## config.mk

```make
export PLATFORM = ihp-sg13g2
export DESIGN_NAME = tt_um_seq_mult
export DESIGN_NICKNAME = d
export VERILOG_FILES = /design/src/rtl/tt_seq_mult_pkg.sv /design/src/rtl/tt_seq_mult_dp.sv /design/src/rtl/tt_um_seq_mult.sv
export SDC_FILE = /design/constraint.sdc
export NUM_CORES = 1
export LEC_CHECK = 0
export BUFFER_PORTS_ARGS = -buffer_cell sg13g2_buf_4
export CAP_MARGIN = 20
export CORE_UTILIZATION = 50
export CTS_BUF_LIST = sg13g2_buf_8
export DETAILED_ROUTE_END_ITERATION = 8
export GPL_TIMING_DRIVEN = 0
export PLACE_DENSITY = 0.67
export REMOVE_ABC_BUFFERS = 1
export SLEW_MARGIN = 20
export SYNTH_ARGS = -nofsm -noshare
export SYNTH_HDL_FRONTEND = slang
export SYNTH_SLANG_ARGS = --single-unit
```

## constraint.sdc

```tcl
create_clock -name clk -period 3.82 [get_ports clk]
set_input_delay 0.764 -clock clk [delete_from_list [all_inputs] [get_ports clk]]
set_output_delay 0.764 -clock clk [all_outputs]
set_load 0.02 [all_outputs]
```

## src/rtl/tt_seq_mult_pkg.sv

```systemverilog
// Shared types and constants for the sequential shift-add multiplier.
// Signed support is compiled in with TT_SEQ_MULT_SIGNED_EN.
package tt_seq_mult_pkg;

    typedef enum logic [1:0] {
        IDLE = 2'd0,
        RUN  = 2'd1,
        DONE = 2'd2
    } state_t;

    localparam int WIDTH_MIN = 2;
    localparam int WIDTH_MAX = 32;

    function automatic int cnt_width(input int w);
        return (w > 2) ? $clog2(w) : 1;
    endfunction

endpackage

```

## src/rtl/tt_seq_mult_dp.sv

```systemverilog
// Multiplier datapath: accumulator, operand shifters and iteration counter.
// Signed support is compiled in with TT_SEQ_MULT_SIGNED_EN.
module tt_seq_mult_dp
    import tt_seq_mult_pkg::*;
#(
    parameter int WIDTH = 8
) (
    input  logic               clk,
    input  logic               rst,
    input  logic               load_i,
    input  logic               step_i,
`ifdef TT_SEQ_MULT_SIGNED_EN
    input  logic               signed_i,
`endif
    input  logic [WIDTH-1:0]   a_i,
    input  logic [WIDTH-1:0]   b_i,
    output logic               last_o,
    output logic [2*WIDTH-1:0] product_o
);

    localparam int CW = cnt_width(WIDTH);
    localparam int PW = 2 * WIDTH;

    logic [PW-1:0]    acc_q, mcand_q, prod_q;
    logic [WIDTH-1:0] mplier_q;
    logic [CW-1:0]    cnt_q;
    logic [PW-1:0]    sum, res;
    logic [WIDTH-1:0] a_mag, b_mag;
    logic             neg;

`ifdef TT_SEQ_MULT_SIGNED_EN
    logic neg_q, neg_d;

    // Multiply magnitudes; the sign is reapplied when the result is stored.
    always_comb begin
        a_mag = (signed_i && a_i[WIDTH-1]) ? -a_i : a_i;
        b_mag = (signed_i && b_i[WIDTH-1]) ? -b_i : b_i;
        neg_d = signed_i && (a_i[WIDTH-1] ^ b_i[WIDTH-1]);
    end

    always_ff @(posedge clk or posedge rst) begin
        if (rst) begin
            neg_q <= 1'b0;
        end else if (load_i) begin
            neg_q <= neg_d;
        end
    end

    assign neg = neg_q;
`else
    assign a_mag = a_i;
    assign b_mag = b_i;
    assign neg   = 1'b0;
`endif

    always_comb begin
        sum    = acc_q + (mplier_q[0] ? mcand_q : '0);
        res    = neg ? -sum : sum;
        last_o = step_i && (cnt_q == CW'(WIDTH - 1));
    end

    always_ff @(posedge clk or posedge rst) begin
        if (rst) begin
            acc_q    <= '0;
            mcand_q  <= '0;
            mplier_q <= '0;
            cnt_q    <= '0;
            prod_q   <= '0;
        end else if (load_i) begin
            acc_q    <= '0;
            mcand_q  <= {{WIDTH{1'b0}}, a_mag};
            mplier_q <= b_mag;
            cnt_q    <= '0;
        end else if (step_i) begin
            acc_q    <= sum;
            mcand_q  <= mcand_q << 1;
            mplier_q <= mplier_q >> 1;
            cnt_q    <= cnt_q + CW'(1);
            if (last_o) begin
                prod_q <= res;
            end
        end
    end

    assign product_o = prod_q;

endmodule

```

## src/rtl/tt_um_seq_mult.sv

```systemverilog
// Sequential multiplier top: IDLE/RUN/DONE control and valid/ready handshake.
// Signed support is compiled in with TT_SEQ_MULT_SIGNED_EN.
module tt_um_seq_mult
    import tt_seq_mult_pkg::*;
#(
    parameter int WIDTH = 8
) (
    input  logic               clk,
    input  logic               rst,
`ifdef TT_SEQ_MULT_SIGNED_EN
    input  logic               is_signed,
`endif
    input  logic               in_valid,
    output logic               in_ready,
    input  logic [WIDTH-1:0]   a,
    input  logic [WIDTH-1:0]   b,
    output logic               out_valid,
    input  logic               out_ready,
    output logic [2*WIDTH-1:0] product,
    output logic               busy
);

    if (WIDTH < WIDTH_MIN || WIDTH > WIDTH_MAX) begin : g_bad_width
        $error("tt_um_seq_mult: WIDTH out of range");
    end

    state_t state_q, state_d;
    logic   load, step, last;

    always_ff @(posedge clk or posedge rst) begin
        if (rst) begin
            state_q <= IDLE;
        end else begin
            state_q <= state_d;
        end
    end

    always_comb begin
        state_d = state_q;
        load    = 1'b0;
        step    = 1'b0;
        unique case (state_q)
            IDLE: begin
                if (in_valid) begin
                    load    = 1'b1;
                    state_d = RUN;
                end
            end
            RUN: begin
                step = 1'b1;
                if (last) begin
                    state_d = DONE;
                end
            end
            DONE: begin
                if (out_ready) begin
                    state_d = IDLE;
                end
            end
            default: state_d = IDLE;
        endcase
    end

    assign in_ready  = (state_q == IDLE) && !rst;
    assign busy      = (state_q == RUN);
    assign out_valid = (state_q == DONE);

    tt_seq_mult_dp #(
        .WIDTH(WIDTH)
    ) u_dp (
        .clk      (clk),
        .rst      (rst),
        .load_i   (load),
        .step_i   (step),
`ifdef TT_SEQ_MULT_SIGNED_EN
        .signed_i (is_signed),
`endif
        .a_i      (a),
        .b_i      (b),
        .last_o   (last),
        .product_o(product)
    );

endmodule

```

Word level (Yosys, flattened, before mapping) --
Cells that the tools add are included.
Operators by class: bitwise logic cells 1, $add $sub $neg 2, eq/ne operators 6, reductions and logical operators 7, multiplexer cells 16
Operator list (count):
- 2-to-1 mux 16 bit | 5
- adder 16 bit | 1
- 2-to-1 mux 8 bit | 2
- 2-to-1 mux 2 bit | 3
- 2-to-1 mux 3 bit | 2
- one-hot mux 2 bit (3 select lines) | 1
- AND reduction 3 bit | 2
- inequality test 2 x 1 -> 1 bit, second input constant | 2
- adder 3 x 1 -> 3 bit, second input constant | 1
- equality test 3 bit, second input constant | 1
- 2-to-1 mux 1 bit | 3
- equality test 2 x 1 -> 1 bit, second input constant | 1
- equality test 2 bit, second input constant | 1
- logical AND 1 bit | 2
- zero test 2 bit | 1
- inequality test 2 bit, second input constant | 1
- nonzero test 2 bit | 1
- zero test 1 bit | 1
- NOT 1 bit | 1
Word-level totals: output and inout bits 19, input bits 20, logic and storage cells 38, flip-flop bits (word level) 61

Depth between registers and ports, before layout --
Gate-level depths: netlist (run 1).
depth after elaboration 5, gate-level depth with buffers 10, mapped depth without buffers 9

Hierarchy --
Synthesis (run 1) repeated with hierarchy kept, for this count alone.
Unflattened totals: cells, all modules 491, area total of the unflattened synthesis 7208.1 um^2
By module, submodules not included:
- tt_seq_mult_dp | cells each 477, times used 1, sequential area each 2890.3 um^2, area an instance 7008.5 um^2
- tt_um_seq_mult | cells each 14, times used 1, sequential area each 98.0 um^2, area an instance 199.6 um^2

Worst setup path before layout (run 1) --
Ideal clock, no wire load.
kind input port to output port, start input rst, end output in_ready, stages 1, required time 3.056 ns, slack 2.073 ns, data arrival time 0.983 ns, buffers on the path 0, cells stage by stage nor3_1
Between the ends: word-level cells in the longest chain between the ends 2
RTL lines:
- start: declaration | RTL line tt_um_seq_mult.sv:9 | input logic rst,
- zero test 1 bit (no line)
- logical AND 1 bit | RTL line tt_um_seq_mult.sv:64 | assign in_ready = (state_q == IDLE) && !rst;
- end: declaration | RTL line tt_um_seq_mult.sv:14 | output logic in_ready,
No other way between the ends.

Worst setup path in the final report (run 1) --
start register state_q[1], end output busy
Between the ends: word-level cells in the longest chain between the ends 1
RTL lines:
- start: declaration | RTL line tt_um_seq_mult.sv:27 | state_t state_q, state_d;
- start signal: assignment | RTL line tt_um_seq_mult.sv:34 | state_q <= state_d;
- equality test 2 x 1 -> 1 bit | RTL line tt_um_seq_mult.sv:65 | assign busy = (state_q == RUN);
- end: declaration | RTL line tt_um_seq_mult.sv:20 | output logic busy
No other way between the ends.

==> key figures, run 1 <==
Critical path
  • Required time worst endpoint: 3060 ps
  • Critical-path maximum fanout: 8
  • Critical Path, Cell by Cell: nand2b_1 -> buf_1 -> buf_1 -> inv_1 -> buf_1 -> buf_1 -> buf_1 -> buf_4
  • Category of cells accounting for the largest share of critical-path delay: buffers and inverters
  • Worst path depth: 8
  • Data arrival, critical path: 1820 ps
  • Category of the most critical setup path: flip-flop to output pin
  • Worst Reg2Reg Path Length in Cells: 13
  • Reg-to-reg critical path endpoint: u_dp.mplier_q[3]
  • Capture point of the critical path: busy
  • Delay contributed by the slowest stage of the critical path: 240 ps
  • Startpoint class of the critical path: flip-flop
  • R2R Setup Slk: around 1300 ps
  • Cell at the slowest stage of the critical path: sg13g2_buf_1
  • CP Capture Type: output pin
  • Worst setup path startpoint: state_q[1]
  • Worst reg2reg startpoint: state_q[1]
  • Number of buffer and inverter stages on the critical path: 7
  • Cell mode on critical path: sg13g2_buf_1

Place
  • Post-placement setup slack: 1340 ps
  • Global placement routability congestion: 0.470
  • DP HPWL: 9.90 mm
  • Count of input and output buffers: 38

Global routing
  • First-pass GRT wire length: 21.0 mm
  • Global-route usage over all layers: 7.96%
  • Maximum number of pins on one net before global-route repair: 17
  • Via count of the first global-routing pass: ~3,300
  • Remaining Overflow, GRT: 0
  • Antenna violations before repair: 0

Clocking
  • Count of buffers added by post-CTS timing repair for setup: 0
  • Later-pin clock latency in the skew report: 230 ps
  • CTS tree: built
  • Quantity of gates resized following cts: 0
  • Largest buffer count on any clock path: 2
  • H-tree depth: 4
  • Post-cts hold buffer count: 0
  • Total clock buffers created by CTS: 17
  • Clock sinks: a little over 60
  • Clock input transition at the sequential cells of the worst setup and hold paths: 30 ps
  • CTS root buffer: sg13g2_buf_8

STA
  • Setup slack of the critical path after layout: 1230 ps
  • Number of max-fanout violations in the final report: 1
  • Final setup violating endpoints: 0
  • Time the worst path needs with I/O delays and setup: 2590 ps
  • Hold Slack: 281 ps
  • Total negative slack: 0 ps
  • Achievable clock frequency: ~390 MHz
  • Post-route fraction of the period consumed by the critical path: 67.7%
  • Final Slew Violations: 0
  • Final Hold Vio Count: 0
  • Actual slew at the worst max-slew pin: 247 ps
  • RSZ-0062 raised after global routing: false
  • Tightest slew margin relative to the limit: 90.1%
  • Final clock skew: 6.87 ps

Synth
  • Most used standard cell by instance count after synthesis: sg13g2_o21ai_1
  • Per-instance average area after synthesis: 15.8 µm²
  • Post-Syn Instances: 432
  • Top cells by area in the synthesized netlist: sg13g2_dfrbpq_1 44%, sg13g2_o21ai_1 9.2%, sg13g2_nand2_1 5.1%, sg13g2_xnor2_1 4.9%, sg13g2_buf_16 4.0%
  • Fraction of the yosys area taken by sequential cells: 43.9%
  • Yosys synthesis warning count: 1
  • Most common library cells after synthesis: 69 x sg13g2_o21ai_1, 61 x sg13g2_dfrbpq_1, 48 x sg13g2_nand2_1, 29 x sg13g2_inv_1, 23 x sg13g2_xnor2_1
  • Synth Register Bits: 61
  • Netlist Area Pre-Place: 0.00681 mm²
  • Post-synth top area share: 43.9%
  • Top cell type by total area after synthesis: sg13g2_dfrbpq_1
  • Number of unique standard cell types used by synthesis: 39
  • Primary FF master, synth: sg13g2_dfrbpq_1

Routing
  • Wirelength per Cell: 25.8 µm
  • Vias per cell: between 6 and 7
  • DRT antenna net count: 0
  • Total length of routed wires: 13.0 mm
  • Via count: 3,269
  • DRC violation count after routing: 0
  • Iteration-0 DRC count of the detailed router: 229
  • Iteration count of the initial detailed-routing pass: 4

Run
  • Maxcap violations: 0

Finish
  • Storage cell area: ~0.0030 mm²
  • Share of layout cells above drive strength 1: between 10% and 20%
  • Post-synthesis to final-layout area growth: 10.8%
  • Area taken by multi-input logic gates: 0.00308 mm²
  • Inserted Diodes: 0
  • Filler Cells Inserted: 732
  • Layout net count: 521

Floorplanning
  • Core area: roughly 0.013 mm²
  • Floorplan die height: 152 µm
  • Cell row count: 30
  • Total die area: 0.0230 mm²
  • I/O pin count: 39
  • Initial standard-cell utilization of the core: slightly above 50%
  • Tap Count: 0
  • DIE WIDTH: around 150 µm

Run status
  • Result of the run: finished with violations
  • Violated checks: fanout limit

Power and ir drop
  • Total power divided by cell area: 390 mW/mm²
  • Worst IR Drop VDD: roughly 4500 µV
  • Static Leak: 393 nW

Hold path
  • Worst min-delay path class: flip-flop to flip-flop
-- worst register-to-register path: cells and delay by family (launching register included) --
kind,cells,stage delay (ps)
flip-flops,1,200
AND/OR/NAND/NOR,2,210
AO/OA/AOI/OAI,1,120
buffers and inverters,10,1880
-- how the worst min path moves through the flow --
stage                 startpoint           endpoint  slack [ps]  cells after the start
2_1_floorplan   u_dp.mplier_q[7]   u_dp.mplier_q[7]         270                      2
3_3_place_gp   u_dp.product_o[8]  u_dp.product_o[8]         270                      2
3_5_place_dp   u_dp.product_o[7]  u_dp.product_o[7]         280                      2
4_1_cts        u_dp.product_o[6]  u_dp.product_o[6]         290                      2
5_1_grt        u_dp.product_o[6]  u_dp.product_o[6]         300                      2
6_report       u_dp.product_o[6]  u_dp.product_o[6]         280                      2
-- flip-flops by register name (all words and copies together) (netlist names) --
register        cells
u_dp.product_o     16
u_dp.mplier_q       8
u_dp.cnt_q          3
u_dp.acc_q         16
state_q             2
u_dp.mcand_q       16
-- per-stage QoR --
| stage | cell area, µm² | instances | util, % | power [mW] |
|---|---|---|---|---|
| after CTS | 7540 | 502 | 57.3 | 2.94 |
| final | 7540 | 502 | 57.3 | 2.94 |
| after detailed placement | 7130 | 482 | 54.1 | 2.43 |
| after floorplan | 6240 | 398 | - | 2.04 |
| after global routing | 7540 | 502 | 57.3 | 3.12 |
| after global placement | 6790 | 436 | 51.6 | 2.32 |
-- routing by layer --
metal | GRT usage (%) | wire length, µm | up-vias
Metal1 | - | - | 1684
Metal2 | 19.9 | 6790 | 1499
Metal3 | 12.7 | 5740 | 86
Metal4 | 0.0789 | 432 | 0
Metal5 | 0 | 0 | -
-- kinds of logic (layout without fill, tap and decap cells) --
family | count (synthesis) | count (layout) | share of synthesized area, %
compound gates | 124 | 124 | 18.3
xor+xnor | 29 | 29 | 6.18
buf+inv | 65 | 135 | 11.0
flops | 61 | 61 | 43.9
mux | 6 | 6 | 1.60
simple gates | 147 | 147 | 19.1
-- power by group --
part / switching, mW / internal [mW]
clock network: 0.184 / 0.325
logic: 0.617 / 0.422
registers: 0.158 / 1.23
-- layout make-up --
type,instances,area share (%)
clock inverters,3,0.217
clock buffers,17,5.32
inverters,31,2.33
flip-flops and latches,61,39.6
multi-input cells,306,40.8
repair buffers,84,11.7
-- cells in the final DEF, fill, tap and decap left out, types with 17 or more instances in the layout --
cell type,count
sg13g2_o21ai_1,69
sg13g2_nor2_1,22
sg13g2_a22oi_1,22
sg13g2_buf_8,17
sg13g2_nand2_1,48
sg13g2_inv_1,32
sg13g2_dfrbpq_1,61
sg13g2_buf_4,38
sg13g2_xnor2_1,23
sg13g2_nand3_1,22
sg13g2_buf_1,46
(Power assumes the default switching activity.)
==> inputs of run 2 (changes only) <==
clock period = 2.6 ns   (was 3.82 ns; I/O delays follow)
==> run 2 against run 1 <==
Against the previous run: the flow still finishes with violations (fanout limit); critical path type is now flip-flop to flip-flop; critical endpoint is now u_dp.product_o[15]; hold slack hardly changed; flip-flop and latch count stayed put; highest routed layer unchanged; sequential share of layout area hardly changed; largest power group unchanged; clock power is 47% higher; total power is 47% higher; non-clock buffer count stayed put.
==> key figures, run 2 (same netlist as run 1, synthesis figures left out) <==
Power and ir drop
  • Tot Pwr: 4.33 mW (+47%)
  • Power spent charging and discharging nets: 1.41 mW (+47%)
  • Total power divided by cell area: 573 mW/mm² (+47%)
  • Switching share of power: 32.6% (about the same)
  • Static Leak: 393 nW (about the same)
  • Internal cell power: 2.92 mW (+47%)
  • Logic pwr share: 35.5% (+0.2 points)
  • Sequential cell fraction of total power: 47.2% (about the same)
  • Clock group share of total power: 17.3% (about the same)
  • Worst IR Drop VDD: 6640 µV (+47%)

Critical path
  • CP Capture Type: flip-flop
  • Critical Path, Cell by Cell: nand2b_1 -> buf_1 -> buf_1 -> inv_1 -> buf_1 -> buf_2 -> buf_2 -> nand4_1 -> buf_1 -> buf_1 -> inv_1 -> and4_1 -> o21ai_1 -> nand3_1
  • Required time worst endpoint: 2710 ps (-350 ps)
  • Data arrival, critical path: 2480 ps (+660 ps)
  • R2R Setup Slk: 230 ps (-1060 ps)
  • Critical-path maximum fanout: 8 (unchanged)
  • Number of buffer and inverter stages on the critical path: 9 (+2)
  • Category of the most critical setup path: flip-flop to flip-flop
  • Cell mode on critical path: sg13g2_buf_1
  • Worst Reg2Reg Path Length in Cells: 14 (+1)
  • Delay contributed by the slowest stage of the critical path: 210 ps (-30 ps)
  • Startpoint class of the critical path: flip-flop
  • Category of cells accounting for the largest share of critical-path delay: buffers and inverters
  • Worst reg2reg startpoint: state_q[1]
  • Reg-to-reg critical path endpoint: u_dp.product_o[15]
  • Cell at the slowest stage of the critical path: sg13g2_buf_1

Floorplanning
  • DIE WIDTH: 152 µm (unchanged)
  • I/O pin count: 39 (unchanged)
  • Total die area: 0.0230 mm² (unchanged)
  • Floorplan die height: 152 µm (unchanged)
  • Tap Count: 0 (unchanged)
  • Core area: 0.0132 mm² (unchanged)
  • Initial standard-cell utilization of the core: 51.7% (unchanged)
  • Cell row count: 30 (unchanged)

Finish
  • Share of layout cells above drive strength 1: 14.3% (+0.80 points)
  • Post-synthesis to final-layout area growth: 10.9% (about the same)
  • Filler Cells Inserted: 731 (-0.14%)
  • Layout net count: 521 (unchanged)
  • Commonest non-fill, non-tap cells in the layout: 69 x sg13g2_o21ai_1, 61 x sg13g2_dfrbpq_1, 48 x sg13g2_nand2_1
  • Leading cell type in the layout, fill and taps excluded: sg13g2_o21ai_1
  • Inserted Diodes: 0 (unchanged)
  • Post-Layout Cell Count: 502 (unchanged)

STA
  • Final Hold Vio Count: 0 (unchanged)
  • RSZ-0062 raised after global routing: false
  • Final setup violating endpoints: 0 (unchanged)
  • Final clock skew: 7.00 ps (+0.133 ps)
  • Final Slew Violations: 0 (unchanged)
  • Achievable clock frequency: 422 MHz
  • Setup slack of the critical path after layout: 228 ps (-1000 ps)
  • Total negative slack: 0 ps (unchanged)
  • Tightest slew margin relative to the limit: 89.9% (-0.23 points)
  • Hold Slack: 281 ps (-0.0100 ps)
  • Actual slew at the worst max-slew pin: 253 ps (+5.76 ps)
  • Time the worst path needs with I/O delays and setup: 2370 ps
  • Post-route fraction of the period consumed by the critical path: between 90% and 100%
  • Number of max-fanout violations in the final report: 1 (unchanged)

Place
  • Count of input and output buffers: 38 (unchanged)
  • Global placement routability congestion: 0.470 (unchanged)
  • DP HPWL: 9.90 mm (unchanged)
  • Post-placement setup slack: 116 ps (-1220 ps)
  • Number of placed instances, taps included: 482 (unchanged)

Routing
  • Iteration-0 DRC count of the detailed router: 267 (+17%)
  • Total length of routed wires: 12.9 mm (-0.13%)
  • Via count: 3,249 (-0.61%)
  • Iteration count of the initial detailed-routing pass: 4 (unchanged)
  • Vias per cell: 6.47 (-0.61%)
  • Wirelength per Cell: 25.8 µm (-0.13%)
  • DRC violation count after routing: 0 (unchanged)
  • DRT antenna net count: 0 (unchanged)

Global routing
  • Global-route usage over all layers: 7.96% (unchanged)
  • First-pass GRT wire length: 21.0 mm (unchanged)
  • Metal4 Track Usage GR: 0.0789% (unchanged)
  • Via count of the first global-routing pass: 3,307 (unchanged)
  • Routing layer with the top usage in global route: Metal2
  • Global-route Metal2 utilization: 19.9% (unchanged)
  • Remaining Overflow, GRT: 0 (unchanged)
  • Maximum number of pins on one net before global-route repair: 17 (unchanged)
  • Antenna violations before repair: 0 (unchanged)
  • Metal3 demand-to-capacity share in global routing: 12.7% (unchanged)

Clocking
  • Total clock buffers created by CTS: 17 (unchanged)
  • CTS tree: built
  • Clock input transition at the sequential cells of the worst setup and hold paths: 30 ps (about the same)
  • H-tree depth: 4 (unchanged)
  • Post-cts hold buffer count: 0 (unchanged)
  • CTS root buffer: sg13g2_buf_8
  • Count of buffers added by post-CTS timing repair for setup: 0 (unchanged)
  • Clock sinks: 61 (unchanged)
  • Largest buffer count on any clock path: 2 (unchanged)
  • Later-pin clock latency in the skew report: 230 ps (about the same)

Hold path
  • Hold-critical path depth: 2 (unchanged)
  • Hold EP: u_dp.product_o[6]
  • Worst min-delay path class: flip-flop to flip-flop
  • HP Start: u_dp.product_o[6]

Run status
  • Result of the run: finished with violations
  • Violated checks: fanout limit

Run
  • Maxcap violations: 0 (unchanged)
[run 2: cell types whose count changed in the layout (fill, tap and decap cells not counted)]
cell	before	now
sg13g2_buf_1	46	42
sg13g2_buf_2	0	4
[run 2: layer usage]
| metal | share of wire [%] | wire length [µm] |
|---|---|---|
| Metal2 | 52 | 6760 |
| Metal5 | 0 | 0 |
| Metal4 | 3.3 | 432 |
| Metal3 | 44 | 5750 |
[run 2: worst max path at each step]
stage / startpoint / end / slack, ps / cells after the start
after floorplan: state_q[1] / u_dp.product_o[15] / -440 / 7
after global placement: state_q[0] / u_dp.product_o[15] / -1970 / 7
after detailed placement: state_q[1] / u_dp.mplier_q[6] / 120 / 13
after CTS: state_q[1] / u_dp.mplier_q[6] / 100 / 13
after global routing: state_q[1] / u_dp.product_o[15] / 40 / 14
final: state_q[1] / u_dp.product_o[15] / 230 / 14
[run 2: worst min-delay path: stages, from the launching register on]
cell             delay [ps]
sg13g2_dfrbpq_1         170
sg13g2_nand2_1           40
sg13g2_o21ai_1           40
[run 2: metrics by stage]
stage / utilization, % / instance area, µm²
floorplan: - / 6240
global placement: 51.6 / 6790
detailed placement: 54.1 / 7130
CTS: 57.3 / 7540
global route: 57.3 / 7550
finish: 57.3 / 7550
[run 2: area by class of cell]
type | count | area, µm² | area share (%)
timing repair buffer | 84 | 893 | 11.8
sequential | 61 | 2990 | 39.6
inverter | 31 | 176 | 2.33
clock buffer | 17 | 401 | 5.31
multi-input combinational | 306 | 3080 | 40.7
clock inverter | 3 | 16.3 | 0.216
[run 2: repair_timing]
item,in CTS,in global routing
setup endpoints to repair,0,10
hold endpoints to repair,0,0
gates resized for setup,0,4
[run 2: power by group through the flow]
stage	logic [mW]	registers (mW)	clock network [mW]
after global placement	1.31	2.10	0
after floorplan	0.912	2.09	0
after global routing	1.70	2.08	0.803
final	1.54	2.04	0.748
after CTS	1.52	2.04	0.759
after detailed placement	1.51	2.05	0
==> inputs of run 3 (changes only) <==
CORE_MARGIN = 25   (was not set)
CORE_UTILIZATION = 40   (was 50)
PLACE_DENSITY = 0.55   (was 0.67)
==> run 3 against run 2 <==
Against the previous run: the flow still finishes with violations (fanout limit); die area is 42% higher; critical endpoint is now u_dp.acc_q[6]; register-to-register slack better by 40 ps; sequential power about the same; clock skew decreased by 2.3 ps; flip-flop and latch count unchanged; design area grew 0.14%; cell count increased by 0.40%; total power shrank 0.38%.
==> key figures, run 3 (same netlist as run 1, synthesis figures left out) <==
Run status
  • Result of the run: finished with violations
  • Violated checks: fanout limit

STA
  • Number of max-fanout violations in the final report: 1 (unchanged)
  • Tightest slew margin relative to the limit: 89.6% (-0.34 points)
  • Achievable clock frequency: 429 MHz (+1.9%)
  • Final clock skew: 4.74 ps (-2.26 ps)
  • Final setup violating endpoints: 0 (unchanged)
  • Final Slew Violations: 0 (unchanged)
  • Time the worst path needs with I/O delays and setup: 2330 ps (-43.1 ps)
  • Actual slew at the worst max-slew pin: 261 ps (+8.41 ps)
  • RSZ-0062 raised after global routing: false
  • Total negative slack: 0 ps (unchanged)
  • Final Hold Vio Count: 0 (unchanged)
  • Post-route fraction of the period consumed by the critical path: 89.6% (-1.7 points)

Clocking
  • Clock input transition at the sequential cells of the worst setup and hold paths: 30 ps (about the same)
  • CTS root buffer: sg13g2_buf_8
  • Count of buffers added by post-CTS timing repair for setup: 0 (unchanged)
  • Later-pin clock latency in the skew report: 230 ps (about the same)
  • Largest buffer count on any clock path: 2 (unchanged)
  • Clock sinks: 61 (unchanged)
  • Post-cts hold buffer count: 0 (unchanged)
  • CTS tree: built
  • Total clock buffers created by CTS: 17 (unchanged)
  • Quantity of gates resized following cts: 0 (unchanged)
  • H-tree depth: 4 (unchanged)

Routing
  • Wirelength per Cell: 26.5 µm (+2.6%)
  • Iteration-0 DRC count of the detailed router: 161 (-40%)
  • DRC violation count after routing: 0 (unchanged)
  • Vias per cell: 6.37 (-1.6%)
  • Total length of routed wires: 13.3 mm (+3.0%)
  • Via count: 3,210 (-1.2%)
  • DRT antenna net count: 0 (unchanged)
  • Iteration count of the initial detailed-routing pass: 4 (unchanged)

Critical path
  • Startpoint class of the critical path: flip-flop
  • Required time worst endpoint: 2700 ps (about the same)
  • Critical-path maximum fanout: 8 (unchanged)
  • CP Capture Type: flip-flop
  • Category of the most critical setup path: flip-flop to flip-flop
  • Worst reg2reg startpoint: state_q[1]
  • Worst setup path startpoint: state_q[1]
  • Data arrival, critical path: 2420 ps (-60 ps)

Hold path
  • Worst min-delay path class: flip-flop to flip-flop
  • HP Start: u_dp.product_o[10]

Place
  • Count of input and output buffers: 38 (unchanged)
  • Global placement routability congestion: 0.462 (-1.8%)
  • DP HPWL: 10.3 mm (+3.8%)

Power and ir drop
  • Total power divided by cell area: 570 mW/mm² (-0.52%)
  • Worst IR Drop VDD: 3790 µV (-43%)
  • Static Leak: 608 nW (+55%)

Finish
  • Filler Cells Inserted: 1,020 (+40%)
  • Share of layout cells above drive strength 1: 13.9% (-0.45 points)
  • Utilization after layout: 45.4% (-12 points)
  • Leading cell type in the layout, fill and taps excluded: sg13g2_o21ai_1
  • Storage cell area: 0.00299 mm² (unchanged)
  • Commonest non-fill, non-tap cells in the layout: 69 x sg13g2_o21ai_1, 61 x sg13g2_dfrbpq_1, 48 x sg13g2_nand2_1
  • Area taken by multi-input logic gates: 0.00308 mm² (unchanged)
  • Inserted Diodes: 0 (unchanged)
  • Post-synthesis to final-layout area growth: 11.0%
  • Layout net count: 523 (+0.38%)

Floorplanning
  • I/O pin count: 39 (unchanged)
  • DIE WIDTH: 180 µm (+19%)
  • Cell row count: 34 (+13%)
  • Tap Count: 0 (unchanged)
  • Initial standard-cell utilization of the core: 40.9% (-11 points)
  • Total die area: 0.0326 mm² (+42%)
  • Floorplan die height: 180 µm (+19%)
  • Core area: 0.0167 mm² (+26%)

Global routing
  • Via count of the first global-routing pass: 3,321 (+0.42%)
  • Maximum number of pins on one net before global-route repair: 17 (unchanged)
  • First-pass GRT wire length: 21.8 mm (+4.1%)
  • Remaining Overflow, GRT: 0 (unchanged)
  • Global-route usage over all layers: 5.75% (-2.2 points)
  • Antenna violations before repair: 0 (unchanged)

Run
  • Maxcap violations: 0 (unchanged)
==> run 3: cell types whose count changed in the layout (fill, tap and decap cells not counted) <==
| cell | previous run | this run |
|---|---|---|
| sg13g2_buf_1 | 42 | 46 |
| sg13g2_buf_2 | 4 | 2 |
==> run 3: final cells by class <==
cell class / count / share of cell area [%]
multi-input cells: 306 / 40.7
flip-flops and latches: 61 / 39.5
repair buffers: 86 / 12.0
clock inverters: 3 / 0.216
inverters: 31 / 2.33
clock buffers: 17 / 5.30
==> run 3: critical path, cell delays in order, from the launching register on <==
cell	delay, ps
sg13g2_dfrbpq_1	200
sg13g2_nand2b_1	130
sg13g2_buf_1	190
sg13g2_buf_1	200
sg13g2_inv_1	50
sg13g2_buf_1	120
sg13g2_buf_1	160
sg13g2_nor2_1	80
sg13g2_buf_1	210
sg13g2_buf_1	240
sg13g2_inv_1	60
sg13g2_buf_1	150
sg13g2_buf_1	210
sg13g2_o21ai_1	70
sg13g2_nand2_1	70
sg13g2_o21ai_1	40
==> run 3: final timing paths <==
kind                                            to  slack (ps)  cells after the start
worst max-delay path                 u_dp.acc_q[6]         270                     15
worst min-delay path            u_dp.product_o[10]         280                      2
worst max register to register       u_dp.acc_q[6]         270                     15
worst min register to register  u_dp.product_o[10]         280                      2
max in group asynchronous         u_dp.mplier_q[4]        1280                      6
min in group asynchronous        u_dp.product_o[7]         890                      4
==> run 3: per-layer routing <==
metal / track usage [%] / wire (µm) / vias up
Metal5: 0 / 0 / -
Metal3: 9.34 / 6060 / 45
Metal1: - / - / 1681
Metal2: 14.2 / 7070 / 1484
Metal4: 0 / 206 / 0
==> run 3: stage by stage <==
step,hold WS [ps],instance area [µm²],power [mW],setup WS [ps],std cells
after detailed placement,279,7140,3.58,195,484
final,281,7560,4.31,271,504
after CTS,288,7560,4.33,184,504
after floorplan,268,6240,3.00,-445,398
after global placement,275,6790,3.44,-2100,436
after global routing,301,7560,4.59,20.8,504
==> run 3: where the power goes <==
part           internal [mW]  total [mW]  switching (mW)
clock network          0.477       0.749           0.271
logic                  0.624        1.52           0.895
registers               1.81        2.04           0.230
total                   2.91        4.31            1.40
